[config.mk]
export PLATFORM = asap7
export DESIGN_NAME = inv_add_round_key
export DESIGN_NICKNAME = d
export VERILOG_FILES = /design/src/rtl/inv_add_round_key.sv
export SDC_FILE = /design/constraint.sdc
export NUM_CORES = 1
export LEC_CHECK = 0
export BUFFER_PORTS_ARGS = -buffer_cell BUFx4_ASAP7_75t_R
export CAP_MARGIN = 5
export CELL_PAD_IN_SITES_DETAIL_PLACEMENT = 2
export CELL_PAD_IN_SITES_GLOBAL_PLACEMENT = 2
export CORE_MARGIN = 1.2
export CORE_UTILIZATION = 28
export CORNER = TC
export CTS_CLUSTER_DIAMETER = 30
export DETAILED_ROUTE_END_ITERATION = 6
export PLACE_DENSITY = 0.79
export SYNTH_ARGS = -nofsm -noshare
export SYNTH_HDL_FRONTEND = slang
export SYNTH_SLANG_ARGS = --single-unit
[constraint.sdc]
# times in ps, capacitances in fF
create_clock -name clk -period 270 [get_ports clk]
set_input_delay 40.5 -clock clk [delete_from_list [all_inputs] [get_ports clk]]
set_output_delay 40.5 -clock clk [all_outputs]
set_load 10 [all_outputs]
[src/rtl/inv_add_round_key.sv]
`default_nettype none
// ============================================================================
// Module      : inv_add_round_key
// Description : Registered AddRoundKey stage and round sequencer for the
//               AES-128 decryption datapath. It captures a ciphertext block,
//               XORs in round keys 10 down to 0 fetched from the key store,
//               and presents each result to inv_mix_column. Between rounds it
//               waits for the InvShiftRows/InvSubBytes path to return the
//               next state.
// Ports       : clk, n_rst (async, active-low)
//               start, cipher_in            - begin a block (sampled in IDLE)
//               state_in, state_in_valid    - state back from inv_sub_bytes
//               round_key, key_valid        - key store response
//               key_req, key_round          - key store request
//               state_array_out, out_valid, mix_en - result to inv_mix_column
//               busy, done                  - status
// Revision    : 1.0 - initial release
// ============================================================================
module inv_add_round_key (
    input  logic              clk,
    input  logic              n_rst,
    input  logic              start,
    input  logic [0:15][7:0]  cipher_in,
    input  logic [0:15][7:0]  state_in,
    input  logic              state_in_valid,
    input  logic [0:15][7:0]  round_key,
    input  logic              key_valid,
    output logic              key_req,
    output logic [3:0]        key_round,
    output logic [0:15][7:0]  state_array_out,
    output logic              out_valid,
    output logic              mix_en,
    output logic              busy,
    output logic              done
);

    typedef enum logic [2:0] {
        S_IDLE       = 3'd0,
        S_KEY_REQ    = 3'd1,
        S_WAIT_KEY   = 3'd2,
        S_OUTPUT     = 3'd3,
        S_WAIT_STATE = 3'd4
    } state_t;

    localparam logic [3:0] c_FIRST_ROUND = 4'd10;

    state_t           state_q, state_d;
    logic [0:15][7:0] state_reg_q, state_reg_d;
    logic [3:0]       round_cnt_q, round_cnt_d;

    always_ff @(posedge clk or negedge n_rst) begin
        if (!n_rst) begin
            state_q     <= S_IDLE;
            state_reg_q <= '0;
            round_cnt_q <= 4'd0;
        end else begin
            state_q     <= state_d;
            state_reg_q <= state_reg_d;
            round_cnt_q <= round_cnt_d;
        end
    end

    always_comb begin
        state_d     = state_q;
        state_reg_d = state_reg_q;
        round_cnt_d = round_cnt_q;
        key_req     = 1'b0;
        key_round   = 4'd0;
        out_valid   = 1'b0;
        mix_en      = 1'b0;
        done        = 1'b0;
        busy        = (state_q != S_IDLE);

        case (state_q)
            S_IDLE: begin
                if (start) begin
                    state_reg_d = cipher_in;
                    round_cnt_d = c_FIRST_ROUND;
                    state_d     = S_KEY_REQ;
                end
            end
            S_KEY_REQ: begin
                key_req   = 1'b1;
                key_round = round_cnt_q;
                state_d   = S_WAIT_KEY;
            end
            S_WAIT_KEY: begin
                // Keep the index stable so a slow key store can still use it.
                key_round = round_cnt_q;
                if (key_valid) begin
                    state_reg_d = state_reg_q ^ round_key;
                    state_d     = S_OUTPUT;
                end
            end
            S_OUTPUT: begin
                out_valid = 1'b1;
                // Initial (10) and final (0) rounds skip InvMixColumns.
                mix_en    = (round_cnt_q != 4'd0) && (round_cnt_q != c_FIRST_ROUND);
                if (round_cnt_q == 4'd0) begin
                    done    = 1'b1;
                    state_d = S_IDLE;
                end else begin
                    round_cnt_d = round_cnt_q - 4'd1;
                    state_d     = S_WAIT_STATE;
                end
            end
            S_WAIT_STATE: begin
                if (state_in_valid) begin
                    state_reg_d = state_in;
                    state_d     = S_KEY_REQ;
                end
            end
            default: begin
                state_d = S_IDLE;
            end
        endcase
    end

    // Result register drives the output directly and holds through IDLE.
    assign state_array_out = state_reg_q;

endmodule
`default_nettype wire

# Word level (Yosys, flattened, before mapping)

Index checks and enable logic that the tools add are counted.

Flip-flop bits (word level): 135
Latch bits: 0
RAM bits: 0
Bits in read-only memories: 0
Input port bits: 389
Output and inout bits: 137
Word-level logic and storage cells: 58
Memories: 0

Add/sub/neg operators: 1
Multipliers: 0
Divide/modulo/power cells: 0
$lt $le $gt $ge: 0
Equality and inequality tests: 9
Shift operators: 0
Mux-type cells: 18
Bitwise operators: 1
Reduce and logical (&&, ||, !) cells: 11

Operators with widths:

| operator                                         | count |
|---|---|
| two-way mux 128 bit                              | 3 |
| one-hot mux 128 bit (3 select lines)             | 1 |
| XOR 128 bit                                      | 1 |
| one-hot mux 3 bit (5 select lines)               | 1 |
| two-way mux 3 bit                                | 4 |
| two-way mux 4 bit                                | 3 |
| != test 2 bit, second input constant             | 4 |
| one-hot mux 4 bit (2 select lines)               | 1 |
| == test 3 x 2 -> 1 bit, second input constant    | 2 |
| AND reduction 3 bit                              | 2 |
| nonzero test 3 bit                               | 2 |
| two-way mux 1 bit                                | 5 |
| zero test 4 bit                                  | 1 |
| != test 4 bit, second input constant             | 1 |
| AND reduction 4 bit                              | 1 |
| nonzero test 4 bit                               | 1 |
| subtractor 4 x 1 -> 4 bit, second input constant | 1 |
| == test 3 x 1 -> 1 bit, second input constant    | 1 |
| == test 3 bit, second input constant             | 1 |
| zero test 3 bit                                  | 1 |
| nonzero test 2 bit                               | 1 |
| OR reduction 2 bit                               | 1 |
| logical AND 1 bit                                | 1 |

# Longest topological paths before layout

Gate-level depths: netlist of run 1.

Depth after elaboration: 3
Mapped depth: 8
Gate-level depth less buffers: 5

# Least setup slack after synthesis of run 1

No wires, ideal clock.

Kind: register to output
Start point: register state_q[1]
End point: output port done
Arrival time: 253.0 ps
Data required time: 229.5 ps
Path slack: -23.5 ps
Cell stages (with the launch flop): 5
Buffers on the path: 1
Cells stage by stage: DFFASRHQNx1 -> INVx3 -> AND3x1 -> BUFx2 -> AND3x1

Cells in the longest elaborated chain, start to end: 2

Ends and longest elaborated chain:

| what                   | line | text |
|---|---|---|
| from (decl)            | 47   | `state_t state_q, state_d;` |
| from (signal assigned) | 57   | `state_q <= state_d;` |
| == test 3 x 2 -> 1 bit | 74   | `case (state_q)` |
| two-way mux 1 bit      | 74   |  |
| to (decl)              | 34   | `output logic done` |

Every way passes these cells.

# Worst setup path after layout of run 1

Same ends and word-level chain as after synthesis.

==> flow_metrics.py, run 1 <==
metrics = {
    "timing": {
        "fin_worst_skew_ps": 6.54,
        "finalHoldViolCount": 0,
        "whs_ps": 8.21,
        "fmax_ghz": 3.18,
        "rsz0062_at_grt": "yes",
        "setup_viol": 138,
        "tns_ps": -4934,
        "drv_slew": 0,
        "min_period_ps": 314,
        "relSlewSlack_pct": 68.6,
        "period_share_pct": 116,
        "setup_slack_ps": -44.1,
        "tightestPinTransition_ps": 101,
    },
    "power": {
        "combinationalPowerShare_pct": 72.3,
        "power.switching_uw": 3890,
        "switching_share_pct": 48.0,
        "clock_power_share_pct": 9.5,
        "p_leak_uw": 0.205,
        "seq_power_share_pct": 18.2,
        "power_density_mw_per_mm2": 34500,
        "ir_worst_vdd_mv": 7.36,
        "total_power_uw": 8110,
        "p_int_uw": 4220,
    },
    "global_routing": {
        "grt_pass1_wl_um": 8520,
        "track_usage_pct": 10.8,
        "grt_pass1_vias": 13500,
        "grt_max_degree": 45,
        "grt.overflow.total": 0,
    },
    "die": {
        "rows": 85,
        "dieArea_um2": 652,
        "die_y_um": 25.5,
        "fp.dieW_um": 25.5,
        "coreArea_um2": 529,
        "num_io_pins": 526,
        "start_util_pct": 28.3,
    },
    "critical_path": {
        "cp.required_ps": 230,
        "critPathCaptureType": "output port",
        "critPathLaunchType": "flip-flop",
        "worstPathArrival_ps": 274,
        "cp_max_fo": 5,
        "crit_type": "reg2out",
        "r2r_slack_ps": -43,
    },
    "status": {
        "violations": "negative setup slack",
        "status": "finished, violations left",
    },
    "logic_synthesis": {
        "yosys_warnings": 1,
        "postSynthCellCount": 1038,
        "syn_area_um2": 150,
        "ys_seq_elements": 135,
        "synth.distinct_cells": 32,
        "avgSynthCellArea_um2": 0.144,
        "yosysSeqAreaShare_pct": 34.2,
    },
    "routing": {
        "wl_per_cell_um": 3.02,
        "drt_iter0_drc": 150,
        "wl_um": 5910,
        "vias_per_cell": 6.92,
        "vias": 13500,
        "dr.pass1.iters": 5,
        "drc": 0,
        "ant_nets": 0,
    },
    "final_layout": {
        "final_util_pct": 44.4,
        "layout_commonest_cell": "BUFx4",
        "final_cell_mix": "516 x BUFx4, 135 x DFFASRHQNx1, 135 x TIEHIx1",
        "final_nets": 2162,
        "drive_gt1_share_pct": 47.8,
        "diodes": 0,
        "stdcell_area_um2": 235,
        "area_growth_pct": 56.9,
    },
    "clock_network": {
        "clk_latency_ps": 80,
        "max-clock-path-buffers": 2,
        "cts.reportedPaths.clkPinSlew_ps": 12,
        "cts.htree.levels": 4,
        "cts_made_buffers": 17,
        "root_buffer": "BUFx8",
        "cts_tree": "done",
        "numClockSinks": 135,
    },
    "placed_design": {
        "dp_hpwl_um": 4620,
        "place.port_buffers": 525,
        "gp_congestion": 0.574,
        "placed_area_um2": 215,
    },
    "worst_hold_path": {
        "hp-class": "in2async",
    },
    "job": {
        "max_cap_viol_count": 0,
    },
}
flip-flops by register name (all words and copies together) (netlist names):
register,flops
state_q,3
state_array_out,128
round_cnt_q,4
power by group through the flow:
stage / sequential [µW] / clock [µW] / combinational, µW
global route: 1500 / 804 / 6090
finish: 1470 / 770 / 5860
detailed placement: 1490 / 0 / 5180
floorplan: 1420 / 0 / 4100
global placement: 1490 / 0 / 5130
CTS: 1470 / 782 / 5890
worst paths after layout:
kind / start / end / cells past startpoint
max reg2reg: state_q[1] / state_array_out[67] / 11
min: n_rst / state_array_out[31] / 3
max in group asynchronous: n_rst / state_array_out[126] / 4
min reg2reg: state_array_out[124] / state_array_out[124] / 1
min in group clk: start / round_cnt_q[3] / 3
max: state_q[1] / done / 6
metrics by stage:
stage	setup WS [ps]	cells
3_3_place_gp	-11.0	1872
2_1_floorplan	-2.81	1172
3_5_place_dp	-17.4	1872
6_report	-44.1	1954
5_1_grt	-56.5	1954
4_1_cts	-45.8	1952
kinds of logic after synthesis:
family	share of synthesized area, %
AO/OA/AOI/OAI	23.1
XOR/XNOR	14.1
other	0.0292
buffers and inverters	10.7
AND/OR/NAND/NOR	17.8
flip-flops	34.2
area by class of cell:
type	count	area [µm²]
Tie cell	135	5.90
Multi-Input combinational cell	678	83.2
Tap cell	170	4.96
Inverter	136	6.04
Sequential cell	135	51.2
Clock inverter	10	0.860
Fill cell	3203	294
Timing Repair Buffer	670	77.0
Clock buffer	20	5.89
worst max-delay path: stages (launching register included):
cell,delay (ps)
DFFASRHQNx1,61
BUFx3,27
INVx3,9
BUFx6f,15
AND3x4,28
AND3x4,30
BUFx12f,20
what timing repair did:
action / 4_1_cts / 5_1_grt
hold endpoints to repair: 35 / 0
gates resized for setup: 140 / 8
setup buffers: 26 / 3
hold buffers: 4 / 0
setup endpoints to repair: 138 / 138
gates cloned: 20 / 0
pin swaps: 6 / 4
synth_stat cells:
| cell type | n | area [µm²] |
|---|---|---|
| AND2x2 | 4 | 0.350 |
| AND2x4 | 1 | 0.146 |
| AND3x1 | 7 | 0.612 |
| AND4x1 | 128 | 13.1 |
| AO21x1 | 4 | 0.350 |
| AO22x2 | 1 | 0.146 |
| AO32x1 | 1 | 0.117 |
| AOI21x1 | 129 | 15.0 |
| AOI22x1 | 128 | 18.7 |
| BUFx12f | 11 | 2.89 |
| BUFx2 | 41 | 2.99 |
| BUFx3 | 15 | 1.31 |
| BUFx4 | 1 | 0.102 |
| BUFx4f | 4 | 0.467 |
| BUFx6f | 16 | 2.33 |
| DFFASRHQNx1 | 135 | 51.2 |
| INVx1 | 134 | 5.86 |
| INVx2 | 1 | 0.0583 |
| INVx3 | 1 | 0.0729 |
| NAND2x1 | 133 | 11.6 |
| NAND2x2 | 2 | 0.292 |
| NOR2x1 | 2 | 0.175 |
| NOR2x2 | 1 | 0.146 |
| NOR3x1 | 1 | 0.160 |
| OA21x2 | 1 | 0.102 |
| OA33x2 | 1 | 0.146 |
| OAI21x1 | 1 | 0.117 |
| OR3x1 | 1 | 0.0875 |
| TIEHIx1 | 1 | 0.0437 |
| XNOR2x2 | 129 | 20.7 |
| XOR2x1 | 1 | 0.175 |
| XOR2x2 | 2 | 0.321 |
metal layers:
metal / GRT usage [%] / wire (µm)
M6: 0 / 0
M7: 0 / 0
M3: 20.6 / 2640
M5: 4.02 / 364
M2: 22.0 / 2120
M4: 6.38 / 785
No activity file was read; power rests on OpenSTA's default activity.
==> inputs of run 2 (changes only) <==
Settings changed: SKIP_CTS_REPAIR_TIMING set to 1.
==> run 2 against run 1 <==
Effect of this change: cell area increased by 2.2%; power is 3.9% higher; register-to-register slack about the same; non-clock buffer count shrank 8; die area did not move; sequential power about the same; via count increased by 0.12%; largest power group unchanged; combinational power increased by 5.5%; the run still ends with negative setup slack unresolved; worst hold slack better by 2.1 ps; flip-flop and latch count is the same.
==> flow_metrics.py, run 2 (synthesis gave the netlist of run 1 again) <==
metrics = {
    "final_layout": {
        "fillCellCount": 3143,
        "drive_gt1_share_pct": 54.1,
        "final_nets": 2155,
        "multi_input_area_um2": 90.1,
        "final_cell_mix": "517 x BUFx4, 135 x DFFASRHQNx1, 135 x TIEHIx1",
        "largest_reg_flops": 128,
        "diodes": 0,
        "layout_commonest_cell": "BUFx4",
        "area_growth_pct": 60.4,
        "stdcell_count": 1947,
        "final_util_pct": 45.4,
        "regArea_um2": 51.2,
    },
    "timing": {
        "tightestPinTransition_ps": 110,
        "period_share_pct": 118,
        "setup_slack_ps": -49.6,
        "relSlewSlack_pct": 65.8,
        "drv_slew": 0,
        "finalHoldViolCount": 0,
        "fmax_ghz": 3.13,
        "min_period_ps": 320,
        "rsz0062_at_grt": "yes",
        "setup_viol": 138,
        "fin_worst_skew_ps": 7.21,
    },
    "clock_network": {
        "clk_latency_ps": 82,
        "cts_made_buffers": 17,
        "numClockSinks": 135,
        "root_buffer": "BUFx8",
        "max-clock-path-buffers": 2,
        "cts_tree": "done",
        "cts.htree.levels": 4,
        "cts.reportedPaths.clkPinSlew_ps": 13,
    },
    "global_routing": {
        "m2_usage_pct": 21.0,
        "grt_pass1_wl_um": 8110,
        "use_m4_pct": 6.49,
        "busiest_layer": "M2",
        "grt.overflow.total": 0,
        "grt_max_degree": 45,
        "grtUsagem3_pct": 19.0,
        "track_usage_pct": 10.2,
        "grt_pass1_vias": 13100,
    },
    "critical_path": {
        "crit_type": "reg2out",
        "max_stage_delay_ps": 61,
        "crit_family": "buffers and inverters",
        "cp.required_ps": 230,
        "crit_path_start": "state_q[1]",
        "path_cells": "BUFx3, INVx3, BUFx6f, AND3x4, AND3x4, BUFx12f",
        "reg2reg_from": "state_q[1]",
        "slowest_stage": "DFFASRHQNx1",
        "crit_top_cell": "AND3x4",
        "cp_num_buf_inv": 4,
        "critPathCaptureType": "output port",
        "critPathLaunchType": "flip-flop",
        "cp_max_fo": 8,
        "worstPathArrival_ps": 279,
    },
    "status": {
        "status": "finished, violations left",
        "violations": "negative setup slack",
    },
    "routing": {
        "ant_nets": 0,
        "vias_per_cell": 6.95,
        "drt_iter0_drc": 162,
        "wl_um": 5950,
        "drc": 0,
        "dr.pass1.iters": 4,
        "wl_per_cell_um": 3.05,
        "vias": 13500,
    },
    "die": {
        "start_util_pct": 28.3,
        "fp.dieW_um": 25.5,
        "coreArea_um2": 529,
        "rows": 85,
        "dieArea_um2": 652,
        "die_y_um": 25.5,
        "num_io_pins": 526,
    },
    "worst_hold_path": {
        "hp-class": "in2reg",
        "hold_start": "start",
    },
    "placed_design": {
        "place.port_buffers": 525,
        "dp_cells": 1872,
        "dp_hpwl_um": 4620,
        "gp_congestion": 0.574,
    },
    "power": {
        "p_leak_uw": 0.209,
        "power_density_mw_per_mm2": 35100,
        "ir_worst_vdd_mv": 7.95,
    },
    "job": {
        "max_cap_viol_count": 0,
    },
}
[run 2: tightest hold or removal path: cells and delay by family]
kind	cells	cell delay, ps
AND/OR/NAND/NOR	1	19
AO/OA/AOI/OAI	1	22
buffers and inverters	1	24
[run 2: worst paths after layout]
| kind | end | slack, ps | cells after the start |
|---|---|---|---|
| worst max-delay path | done | -50 | 6 |
| worst max register to register | state_array_out[95] | -44 | 11 |
| min in group asynchronous | state_array_out[31] | 23 | 4 |
| worst min-delay path | round_cnt_q[3] | 10 | 3 |
| worst min register to register | state_array_out[20] | 65 | 1 |
| max in group asynchronous | state_array_out[126] | 154 | 5 |
[run 2: power breakdown]
part	switching, µW	internal, µW
sequential	386	1090
clock	293	478
combinational	3400	2780
total	4080	4340
[run 2: stage by stage]
step | hold WS (ps) | instance area [µm²] | power, µW | setup WS, ps | setup TNS [ps]
after floorplan | 19.3 | 156 | 5520 | -2.81 | -188
after global placement | 64.6 | 215 | 6610 | -11.0 | -748
after detailed placement | 65.3 | 215 | 6670 | -17.4 | -1251
after CTS | -21.9 | 222 | 7450 | -99.5 | -2009
after global routing | 7.38 | 240 | 8710 | -60.8 | -6210
final | 10.3 | 240 | 8420 | -49.6 | -4661
[run 2: layer usage]
metal  up-vias  wire length, µm  part of all wire, %
M7           -                0                    0
M5           0              355                  6.0
M3         947             2690                   45
M6           0                0                    0
M2        7418             2100                   35
M1        4883                -                    -
M4         280              798                   13
[run 2: area by class of cell]
| class | instances | area share, % |
|---|---|---|
| Clock buffer | 20 | 2.45 |
| Multi-Input combinational cell | 679 | 37.5 |
| Tie cell | 135 | 2.46 |
| Clock inverter | 10 | 0.358 |
| Inverter | 136 | 2.50 |
| Tap cell | 170 | 2.06 |
| Timing Repair Buffer | 662 | 31.4 |
| Sequential cell | 135 | 21.3 |
==> inputs of run 3 (changes only) <==
Settings changed: CORE_UTILIZATION 28 to 31, PLACE_DENSITY 0.79 to 0.83.
Clock period 270 ps to 310 ps, I/O delays scaled along.
==> run 3 against run 2 <==
Effect of this change: the flow still finishes with violations (negative setup slack); clock-buffer cell count up 9; first-iteration DRC count up 41%; combinational power down 28%; via count down 1.0%; cell area down 8.0%; register-to-register slack better by 37 ps; flip-flop and latch count unchanged; clock skew down 1.4 ps; global-route usage up 0.84 points.
==> flow_metrics.py, run 3 (synthesis gave the netlist of run 1 again) <==
metrics = {
    "status": {
        "status": "finished, violations left",
        "violations": "negative setup slack",
    },
    "die": {
        "num_io_pins": 526,
        "dieArea_um2": 595,
        "start_util_pct": 31.6,
        "rows": 80,
        "fp.dieW_um": 24.4,
        "die_y_um": 24.4,
        "coreArea_um2": 474,
    },
    "clock_network": {
        "numClockSinks": 135,
        "cts.htree.levels": 4,
        "clk_latency_ps": 79,
        "root_buffer": "BUFx8",
        "cts_tree": "done",
        "cts.reportedPaths.clkPinSlew_ps": 12,
        "max-clock-path-buffers": 2,
        "cts_made_buffers": 17,
    },
    "final_layout": {
        "final_nets": 2077,
        "layout_commonest_cell": "BUFx4",
        "fillCellCount": 3006,
        "area_growth_pct": 47.5,
        "drive_gt1_share_pct": 44.9,
        "diodes": 0,
        "largest_reg_flops": 128,
        "stdcell_area_um2": 221,
        "final_cell_mix": "516 x BUFx4, 135 x DFFASRHQNx1, 135 x TIEHIx1",
    },
    "placed_design": {
        "placed_area_um2": 211,
        "gp_congestion": 0.559,
        "place_ws_ps": 13.0,
        "dp_hpwl_um": 4380,
        "place.port_buffers": 525,
    },
    "power": {
        "p_leak_uw": 0.182,
        "ir_worst_vdd_mv": 11.0,
        "total_power_uw": 6460,
        "power_density_mw_per_mm2": 29200,
    },
    "worst_hold_path": {
        "hp-class": "in2reg",
    },
    "routing": {
        "vias": 13400,
        "top_layer": "M5",
        "wl_per_cell_um": 3.00,
        "ant_nets": 0,
        "drt_iter0_drc": 228,
        "drc": 0,
        "dr.pass1.iters": 4,
        "vias_per_cell": 7.20,
        "wl_m3_um": 2380,
        "wl_um": 5570,
        "wl_m4_um": 802,
        "wl_m2_um": 1990,
    },
    "global_routing": {
        "grt_pass1_vias": 13000,
        "track_usage_pct": 11.0,
        "grt.overflow.total": 0,
        "grt_pass1_wl_um": 8010,
        "grt_max_degree": 72,
    },
    "timing": {
        "fin_worst_skew_ps": 5.78,
        "setup_viol": 40,
        "finalHoldViolCount": 0,
        "setup_slack_ps": -20.6,
        "tightestPinTransition_ps": 219,
        "fmax_ghz": 3.02,
        "relSlewSlack_pct": 31.4,
        "min_period_ps": 331,
        "drv_slew": 0,
        "period_share_pct": 107,
        "tns_ps": -198,
        "rsz0062_at_grt": "yes",
    },
    "critical_path": {
        "worstPathArrival_ps": 284,
        "slowest_stage": "DFFASRHQNx1",
        "crit_type": "reg2out",
        "critPathLaunchType": "flip-flop",
        "path_cells": "BUFx3, XOR2x2, AND3x1, BUFx6f",
        "r2r_slack_ps": -7,
        "critPathCaptureType": "output port",
        "max_stage_delay_ps": 75,
        "cp_max_fo": 4,
        "cp.required_ps": 264,
    },
    "job": {
        "max_cap_viol_count": 0,
    },
}
[run 3: cell type report]
class                   count  area (µm²)  share of cell area (%)
tie cells                 135        5.90                    2.67
well taps                 160        4.67                    2.11
flip-flops and latches    135        51.2                    23.2
clock inverters             3       0.248                   0.112
repair buffers            585        62.9                    28.5
multi-input cells         678        82.7                    37.4
clock buffers              29        7.35                    3.33
inverters                 136        5.99                    2.71
[run 3: path summary, 6_finish.rpt]
check | startpoint | end | cells past startpoint
setup / recovery | state_q[1] | key_round[3] | 4
hold / removal | state_in_valid | state_q[2] | 3
setup reg to reg | state_q[1] | state_array_out[124] | 8
hold reg to reg | state_array_out[18] | state_array_out[18] | 1
max in group asynchronous | n_rst | state_array_out[58] | 4
min in group asynchronous | n_rst | state_array_out[76] | 3
[run 3: critical path: cells and delay by family (launching register included)]
kind | cells | cell delay [ps]
buffers and inverters | 2 | 57
DFF | 1 | 75
xor gates and xnor gates | 1 | 41
and+or+nand+nor | 1 | 31
[run 3: routing by layer]
| layer | vias to the layer above | GRT usage (%) |
|---|---|---|
| M6 | 0 | 0 |
| M4 | 280 | 6.90 |
| M7 | - | 0 |
| M2 | 7394 | 23.5 |
| M1 | 4729 | - |
| M5 | 0 | 4.96 |
| M3 | 990 | 19.5 |
[run 3: per-stage QoR]
| stage | hold slack [ps] | instances | util (%) |
|---|---|---|---|
| after floorplan | 25.3 | 1172 | - |
| after global placement | 64.9 | 1812 | 44.5 |
| after detailed placement | 65.6 | 1812 | 44.5 |
| after CTS | -14.4 | 1844 | 46.1 |
| after global routing | 1.59 | 1861 | 46.7 |
| final | 7.60 | 1861 | 46.7 |
[run 3: power breakdown]
part	internal [µW]	switching [µW]
combinational	1810	2620
clock	494	242
sequential	949	337
total	3260	3200
